<file path="src/rtl/pwm_pkg.sv">
// Shared definitions for the PWM receive path: FSM states and the timeout count.
package pwm_pkg;

    typedef enum logic {
        IDLE = 1'b0,
        MEAS = 1'b1
    } pwm_state_e;

    // Counters are WIDTH+1 bits wide; the timeout fires when they reach all-ones.
    function automatic int unsigned tmo_count(input int unsigned width);
        return (32'd1 << (width + 1)) - 32'd1;
    endfunction

endpackage

</file>
<file path="src/rtl/sync_2ff.sv">
// Two-flop synchroniser for a single asynchronous input; resets to 0.
module sync_2ff (
    input  logic clk,
    input  logic reset_n,
    input  logic d,
    output logic q
);

    logic meta;

    always_ff @(posedge clk or negedge reset_n) begin
        if (!reset_n) begin
            meta <= 1'b0;
            q    <= 1'b0;
        end else begin
            meta <= d;
            q    <= meta;
        end
    end

endmodule

</file>
<file path="src/rtl/pwm_decode.sv">
// Measures an incoming PWM waveform: period between rising edges and high time,
// one registered result per period, with a timeout result while the input is static.
module pwm_decode
    import pwm_pkg::*;
#(
    parameter int unsigned WIDTH  = 8,
    parameter bit          INVERT = 1'b0
) (
    input  logic             clk,
    input  logic             reset_n,
    input  logic             pwm_in,
    output logic [WIDTH-1:0] level,
    output logic [WIDTH:0]   period,
    output logic             valid,
    output logic             stale
);

    localparam int unsigned    TMO_INT = tmo_count(WIDTH);
    localparam logic [WIDTH:0] TMO     = TMO_INT[WIDTH:0];
    localparam logic [WIDTH:0] ONE     = {{WIDTH{1'b0}}, 1'b1};

    logic           s_sync;
    logic           s;
    logic           s_d;
    logic           rise;
    logic           timeout;
    pwm_state_e     state;
    logic [WIDTH:0] per_cnt;
    logic [WIDTH:0] hi_cnt;
    logic [WIDTH:0] per_inc;
    logic [WIDTH:0] hi_inc;
    logic [WIDTH-1:0] hi_level;

    sync_2ff u_sync (
        .clk     (clk),
        .reset_n (reset_n),
        .d       (pwm_in),
        .q       (s_sync)
    );

    assign s = s_sync ^ INVERT;

    always_ff @(posedge clk or negedge reset_n) begin
        if (!reset_n) begin
            s_d <= 1'b0;
        end else begin
            s_d <= s;
        end
    end

    assign rise    = s & ~s_d;
    assign timeout = (per_cnt == TMO) & ~rise;

    always_comb begin
        per_inc  = (per_cnt == TMO) ? per_cnt : per_cnt + ONE;
        hi_inc   = (hi_cnt  == TMO) ? hi_cnt  : hi_cnt  + ONE;
        hi_level = hi_cnt[WIDTH] ? '1 : hi_cnt[WIDTH-1:0];
    end

    // The rise cycle itself is the first high cycle of the new period, hence reload to 1.
    always_ff @(posedge clk or negedge reset_n) begin
        if (!reset_n) begin
            state   <= IDLE;
            per_cnt <= '0;
            hi_cnt  <= '0;
            level   <= '0;
            period  <= '0;
            valid   <= 1'b0;
            stale   <= 1'b0;
        end else begin
            valid <= 1'b0;
            if (rise) begin
                if (state == MEAS) begin
                    level  <= hi_level;
                    period <= per_cnt;
                    stale  <= 1'b0;
                    valid  <= 1'b1;
                end
                state   <= MEAS;
                per_cnt <= ONE;
                hi_cnt  <= ONE;
            end else if (timeout) begin
                level   <= s ? '1 : '0;
                period  <= '0;
                stale   <= 1'b1;
                valid   <= 1'b1;
                per_cnt <= '0;
                state   <= IDLE;
            end else begin
                per_cnt <= per_inc;
                if (state == MEAS && s) begin
                    hi_cnt <= hi_inc;
                end
            end
        end
    end

endmodule

</file>
<file path="config.mk">
export PLATFORM = ihp-sg13g2
export DESIGN_NAME = pwm_decode
export DESIGN_NICKNAME = d
export VERILOG_FILES = /design/src/rtl/pwm_pkg.sv /design/src/rtl/sync_2ff.sv /design/src/rtl/pwm_decode.sv
export SDC_FILE = /design/constraint.sdc
export NUM_CORES = 1
export LEC_CHECK = 0
export BUFFER_PORTS_ARGS = -buffer_cell sg13g2_buf_2
export CORE_MARGIN = 20
export CORE_UTILIZATION = 61
export CTS_CLUSTER_SIZE = 4
export DETAILED_ROUTE_END_ITERATION = 7
export PLACE_DENSITY = 0.86
export SLEW_MARGIN = 20
export SYNTH_ARGS = -nofsm -noshare
export SYNTH_HDL_FRONTEND = slang
export SYNTH_SLANG_ARGS = --single-unit
</file>
<file path="constraint.sdc">
create_clock -name clk -period 3.2 [get_ports clk]
set_input_delay 0.64 -clock clk [delete_from_list [all_inputs] [get_ports clk]]
set_output_delay 0.64 -clock clk [all_outputs]
set_load 0.01 [all_outputs]
</file>
Yosys cells after proc, flatten, opt, wreduce, memory -nomap -nowiden
Cells that the tools add are included.

operators by class
  add/subtract/negate cells = 2
  $mul = 0
  divide/modulo/power cells = 0
  order comparisons = 0
  equal/unequal tests = 6
  shift operators = 0
  mux-type cells = 23
  bitwise logic cells = 4
  reductions and logical operators = 5

operators with widths
  kind                                           count
  two-way mux 9 bit                              10
  two-way mux 8 bit                              5
  adder 9 x 1 -> 9 bit, second input constant    2
  == test 9 bit, second input constant           2
  two-way mux 1 bit                              8
  != test 2 bit, second input constant           2
  nonzero test 2 bit                             2
  != test 3 bit, second input constant           1
  AND reduction 3 bit                            1
  bitwise AND 1 bit                              2
  != test 2 x 1 -> 1 bit, second input constant  1
  NOT 1 bit                                      2
  AND reduction 2 bit                            1
  logical AND 1 bit                              1

storage, ports and cells
  bits in registers = 41
  bits in latches = 0
  RAM bits = 0
  memory bits (read-only) = 0
  bits of input ports = 3
  memories = 0

Logic depth before layout (Yosys ltp)
Gate-level depths: netlist of the first run.

  depth after elaboration = 6
  gate-level depth with buffers = 6
  depth with buffers taken out = 4

Hierarchy
Synthesis of the first run repeated with hierarchy kept, for this count alone.

unflattened totals
  cells, all modules = 177
  area total of the unflattened synthesis = 3423.8 µm²

modules (own cells, without submodules)
  module      instances  cells each  area an instance (µm²)
  pwm_decode  1          175         3325.8
  sync_2ff    1          2           98.0

Worst setup path before layout of the first run
Ideal clock, no wire load.

  kind = reg2reg
  start point = register per_cnt[0]
  end point = register period[8]
  setup time = 119 ps
  arrival time = 910 ps
  data required time = 3081 ps
  slack = 2171 ps
  cell stages (with the launch flop) = 7
  clock period less this slack = 1029 ps
  cell sequence = dfrbpq_1 > nand4_1 > nor3_2 > a21oi_1 > buf_4 > buf_4 > a21o_1

on the way
  word-level cells in the longest chain between the ends = 4

RTL lines
  what                                  RTL line          RTL
  start: declaration                    pwm_decode.sv:28  logic [WIDTH:0] per_cnt;
  start signal: assignment              pwm_decode.sv:90  per_cnt <= per_inc;
  == test 9 bit                         pwm_decode.sv:52  assign timeout = (per_cnt == TMO) & ~rise;
  bitwise AND 1 bit                     pwm_decode.sv:52
  nonzero test 2 bit (no source line)   -
  AND reduction 2 bit (no source line)  -
  end signal: assignment                pwm_decode.sv:75  period <= per_cnt;
  end: declaration                      pwm_decode.sv:13  output logic [WIDTH:0] period,

No other way between the ends.
A chain may end at the register's enable or synchronous reset.

Worst setup path after layout of the first run
  start point = register per_cnt[0]
  end point = register level[6]

on the way
  word-level cells in the longest chain between the ends = 4

RTL lines
  what                                  RTL line          RTL
  == test 9 bit                         pwm_decode.sv:52
  bitwise AND 1 bit                     pwm_decode.sv:52
  nonzero test 2 bit (no source line)   -
  AND reduction 2 bit (no source line)  -
  end signal: assignment                pwm_decode.sv:74  level <= hi_level;
  end signal: assignment                pwm_decode.sv:83  level <= s ? '1 : '0;
  end: declaration                      pwm_decode.sv:12  output logic [WIDTH-1:0] level,

No other way between the ends.

==> run summary, run 1 <==
Status -> complete, no violations
Clock latency reported for the late side of the worst-skew pair -> 0.22 ns
Area leader, netlist -> dfrbpq_1
Syn avg cell area -> 19.34 sq um
Hold-fix buffers at CTS -> 0
R2R depth -> 5
Final Max Tran Viols -> 0
Most used DFF post-synth -> dfrbpq_1
Residual DRC count -> 0
Finished Core Util -> 0.7138
R2R Path End -> level[6]$_DFFE_PN0P_
Synth area leaders -> dfrbpq_1 (59%), mux2_1 (7.9%), and2_1 (3.7%)
Commonest non-fill, non-tap cell in the layout -> dfrbpq_1
Die Width -> 114.9 um
Fin Setup TNS -> 0 ns
Row cnt -> 19
Fin crit share -> 0.4244
Post-Syn Area -> 3424 sq um
CP arrival -> 1.46 ns
MaxCap Viol Count -> 0
Tapcells -> 0
Post-DRT Antenna Nets -> 0
Drt via density -> 6.226
IO Count -> 22
CP max-delay cell -> dfrbpq_1
Yosys top cell area share -> 0.5866
Ant. Diodes -> 0
Reg2reg setup slack -> 1.84 ns
CP Capture Type -> flip-flop
Worst-path fanout max -> 8
Final Critical Period -> 1.358 ns
End of the worst hold path -> u_sync.q$_DFF_PN0_
Peak supply drop -> 1756 uV
DRT Pass-1 Iters -> 4
Vias in the first global route -> 1319
Detailed placer's ending HPWL -> 4089 um
Max transition margin -> 0.8651
Port buffer count -> 21
Filler instances -> 229
Hold Path Class -> flip-flop to flip-flop
Most frequent cells in the layout -> dfrbpq_1 (41), inv_1 (21), buf_2 (21)
Largest net degree at the start of global routing -> 9
CTS Sinks -> 41
Antenna violations before repair -> 0
Hold Crit Depth -> 0
Gr usage total -> 0.05925
Die Area -> 13210 sq um
CTS buffer count -> 9
Syn_nets -> 180
RSZ-0062 raised after global routing -> false
Post-CTS setup buffer count -> 0
WL per Instance -> 23.92 um
Starting Density -> 0.6407
Cts repair resizes -> 0
TritonCTS clock tree -> done
Min-delay src -> u_sync.meta$_DFF_PN0_
Via Count -> 1376
Sequential element share of the synthesized area -> 0.5866
Worst Clk Skew -> 0.005005 ns
Synth Warn # -> 1
Setup CP Type -> flip-flop to flip-flop
Worst Path Required -> 3.30 ns
Fin. Hold Viols -> 0
Global-route wire length before repair -> 8301 um
Iteration-0 DRC Markers -> 93
Final setup viols -> 0
Clock tree buffer depth -> 2
Synth Register Bits -> 41
Power density cells -> 309.0 nW/um^2
Finished Layout Cells -> 221
Share of cells above drive strength 1 -> 0.1584
Fmax achieved -> 736.3 MHz
Routed wire length -> 5286 um
Mapped Cells -> 177
Max stage delay on crit path -> 0.25 ns
Leakage power -> 119.1 nW
Global route overflow -> 0
Worst Setup SP -> per_cnt[0]$_DFF_PN0_
H-tree levels -> 3
Total core area -> 5343 sq um
Total Nets Final -> 219
Routability cong. -> 0.4703
Root Driver -> buf_4
CTS clk-pin slew, worst paths -> 0.05 ns
Cells after DPL -> 205
Startpoint types -> flip-flop
Netlist cell types -> 27
Die height -> 114.9 um
R2r startpoint -> per_cnt[0]$_DFF_PN0_
Worst slew pin tran -> 0.3382 ns
Critical-path cell list -> nand4_1 > nor3_2 > a21oi_1 > buf_1 > mux2_1
Max-fanout violation count -> 0
Area growth syn-to-layout -> 11.39%
==> per-layer routing <==
metal | track usage | up-vias | wire length (um)
Metal1 | - | 717 | -
Metal2 | 0.1496 | 622 | 2678
Metal3 | 0.09273 | 37 | 2446
Metal4 | 0.001865 | 0 | 161
Metal5 | 0 | - | 0
==> through the flow <==
step / worst slack, ns / power, mW / area (sq um) / hold WS [ns]
detailed placement: 1.762 / 0.9634 / 3645 / 0.1874
global route: 1.749 / 1.225 / 3814 / 0.2127
global placement: 1.807 / 0.9533 / 3645 / 0.1904
CTS: 1.842 / 1.185 / 3814 / 0.2076
floorplan: 2.171 / 0.9034 / 3424 / 0.1836
finish: 1.842 / 1.178 / 3814 / 0.2037
==> layout make-up <==
| cell class | instances | area, sq um | share of cell area |
|---|---|---|---|
| multi-input combinational | 115 | 1268 | 0.3325 |
| clock inverter | 7 | 38.10 | 0.009990 |
| clock buffer | 9 | 130.6 | 0.03425 |
| inverter | 14 | 76.20 | 0.01998 |
| timing repair buffer | 35 | 292.1 | 0.07659 |
| sequential | 41 | 2009 | 0.5266 |
==> how the worst max path moves through the flow <==
| stage | endpoint | slack, ns | cells past startpoint |
|---|---|---|---|
| 5_1_grt | level[0]$_DFFE_PN0P_ | 1.75 | 5 |
| 2_1_floorplan | period[8]$_DFFE_PN0P_ | 2.17 | 6 |
| 3_5_place_dp | hi_cnt[6]$_DFFE_PN0P_ | 1.76 | 3 |
| 6_report | level[6]$_DFFE_PN0P_ | 1.84 | 5 |
| 3_3_place_gp | hi_cnt[3]$_DFFE_PN0P_ | 1.81 | 3 |
| 4_1_cts | level[6]$_DFFE_PN0P_ | 1.84 | 5 |
==> logic make-up (layout without fill, tap and decap cells) <==
kind of cell,Yosys count,count (layout),synth area share
and+or+nand+nor,70,70,0.1876
DFF,41,41,0.5866
AOI/OAI and AO/OA,22,22,0.06942
buffers and inverters,21,65,0.04293
muxes,15,15,0.07949
xor gates and xnor gates,8,8,0.03392
==> worst max-delay path: cells and delay by family (launching register included) <==
kind | cells | cell delay, ns
buffers and inverters | 1 | 0.21
multiplexers | 1 | 0.17
flip-flops | 1 | 0.25
AND/OR/NAND/NOR | 2 | 0.39
AO/OA/AOI/OAI | 1 | 0.21
==> flip-flops by register name, summed over array words and instances, names as in the netlist <==
register	flops
period	9
state	1
hi_cnt	9
level	8
stale	1
u_sync.meta	1
valid	1
per_cnt	9
s_d	1
u_sync.q	1
==> cells in the mapped netlist, drive strengths merged, types with 2 or more instances <==
library cell,instances
nand4,4
inv,14
nand2,12
xnor2,3
and2,14
nor2,17
and4,2
nand3,5
nor3,5
nor4,6
mux2,15
dfrbpq,41
o21ai,11
xor2,5
buf,7
a21o,9
or2,2
==> power breakdown <==
| part | internal, mW | total (mW) | switching [mW] |
|---|---|---|---|
| clock network | 0.110 | 0.225 | 0.115 |
| registers | 0.784 | 0.828 | 0.0446 |
| logic | 0.0676 | 0.126 | 0.0580 |
No activity file was read; power rests on OpenSTA's default activity.
==> run 2: changes to the inputs <==
- CORE_UTILIZATION: 61 -> 57
- PLACE_DENSITY: 0.86 -> 0.81
- clock period: 3.2 -> 1.3 ns (I/O delays scaled with it)
==> run 2 against run 1 <==
Routed wire length increased by 0.81%. Die area grew 4.5%. Clock power rose by 140%. Non-clock buffer count increased by 6. Combinational power grew to 2.6 times the previous value. Critical path depth rose by 1. Sequential power up 150%. Clock-buffer cell count unchanged. Global-route usage decreased by 0.29 points. Setup slack worse by 1.8 ns. Core utilization decreased by 1.8 points. First-iteration DRC count shrank 38%. Largest power group unchanged. Highest routed layer unchanged.
==> run summary, run 2 (synthesis results as in run 1) <==
CTS clk-pin slew, worst paths -> 0.04 ns
CP Capture Type -> flip-flop
CTS Sinks -> 41
Root Driver -> buf_4
Registers with the most flip-flops -> hi_cnt x9, per_cnt x9, period x9
Post-DP Area -> 3690 sq um
Status -> complete, no violations
Fin crit share -> 0.9361
Worst setup margin -> 0.08306 ns
Tapcells -> 0
H-tree levels -> 3
Fin. Hold Viols -> 0
Setup CP Type -> flip-flop to flip-flop
Post-DRT Antenna Nets -> 0
Worst slew pin tran -> 0.3150 ns
Die Width -> 117.5 um
CP arrival -> 1.32 ns
Grt Metal2 use -> 0.1534
Power density cells -> 752.3 nW/um^2
Drt via density -> 6.048
WL per Instance -> 23.48 um
Gr usage total -> 0.05639
Area growth syn-to-layout -> 12.77%
Peak supply drop -> 7439 uV
Hold-fix buffers at CTS -> 0
Residual DRC count -> 0
Routability cong. -> 0.4797
Starting Density -> 0.6169
Iteration-0 DRC Markers -> 58
Hold Path Class -> primary input to flip-flop
Worst Clk Skew -> 0.004790 ns
Via Count -> 1373
Worst slack, placed -> 0.1050 ns
Largest net degree at the start of global routing -> 9
Global route overflow -> 0
Die Area -> 13810 sq um
Detailed placer's ending HPWL -> 4191 um
IO Count -> 22
Final Critical Period -> 1.217 ns
Max transition margin -> 0.8744
Antenna violations before repair -> 0
Total core area -> 5550 sq um
Die height -> 117.5 um
Fmax achieved -> 821.7 MHz
Leakage power -> 128.3 nW
Clock tree buffer depth -> 2
Global-route wire length before repair -> 8704 um
Clock latency reported for the late side of the worst-skew pair -> 0.22 ns
Final hold slack -> 0.1271 ns
Worst Path Required -> 1.40 ns
Final setup viols -> 0
Total Nets Final -> 225
Share of cells above drive strength 1 -> 0.1630
CTS buffer count -> 9
RSZ-0062 raised after global routing -> false
Post-CTS setup buffer count -> 0
Final instance area -> 3861 sq um
Metal3 GRT Util -> 0.08144
TritonCTS clock tree -> done
MaxCap Viol Count -> 0
Most frequent cells in the layout -> dfrbpq_1 (41), buf_2 (23), inv_1 (21)
Worst-path fanout max -> 6
Vias in the first global route -> 1426
Routing usage on Metal4 -> 0
Startpoint types -> flip-flop
Fin Setup TNS -> 0 ns
Commonest non-fill, non-tap cell in the layout -> dfrbpq_1
Row cnt -> 19
Busiest grt layer -> Metal2
Port buffer count -> 21
Ant. Diodes -> 0
Max-fanout violation count -> 0
Final Max Tran Viols -> 0
Routed wire length -> 5329 um
DRT Pass-1 Iters -> 4
## run 2: path summary, 6_finish.rpt
| path | from | to | slack (ns) | cells after the start |
|---|---|---|---|---|
| max | per_cnt[1]$_DFF_PN0_ | hi_cnt[0]$_DFFE_PN0P_ | 0.08 | 6 |
| min | pwm_in | u_sync.meta$_DFF_PN0_ | 0.13 | 1 |
| max reg2reg | per_cnt[1]$_DFF_PN0_ | hi_cnt[0]$_DFFE_PN0P_ | 0.08 | 6 |
| min reg2reg | u_sync.meta$_DFF_PN0_ | u_sync.q$_DFF_PN0_ | 0.20 | 0 |
| max in group asynchronous | reset_n | hi_cnt[0]$_DFFE_PN0P_ | 0.75 | 2 |
| min in group asynchronous | reset_n | stale$_DFFE_PN0P_ | 0.40 | 2 |
## run 2: layout make-up
type | instances | area, sq um
Timing Repair Buffer | 41 | 339.3
Clock inverter | 7 | 38.10
Multi-Input combinational cell | 115 | 1268
Fill cell | 245 | 1689
Inverter | 14 | 76.20
Sequential cell | 41 | 2009
Clock buffer | 9 | 130.6
## run 2: timing repair
item / in CTS / in global routing
endpoints found under the hold margin: 0 / 0
setup endpoints to repair: 0 / 1
resized for setup: 0 / 1
## run 2: critical path, cell delays in order, from the launching register on
cell      delay, ns
dfrbpq_1       0.25
nand4_1        0.20
nor3_2         0.14
buf_1          0.17
buf_2          0.14
nor3_1         0.06
mux2_1         0.14
## run 2: through the flow
stage	power, mW	instances	util
after floorplan	2.224	177	-
after global placement	2.352	211	0.6649
after detailed placement	2.386	211	0.6649
after CTS	2.923	227	0.6953
after global routing	3.006	227	0.6957
final	2.905	227	0.6957
## run 2: layer usage
metal / routed length, um / share of wire / up-vias
Metal5: 0 / 0 / -
Metal2: 2890 / 0.54 / 618
Metal3: 2316 / 0.43 / 28
Metal4: 121 / 0.023 / 0
Metal1: - / - / 727
## run 2: report_power, final
| part | internal, mW | switching, mW | total, mW |
|---|---|---|---|
| Combinational | 0.170 | 0.155 | 0.325 |
| Clock | 0.270 | 0.275 | 0.545 |
| Sequential | 1.93 | 0.106 | 2.04 |
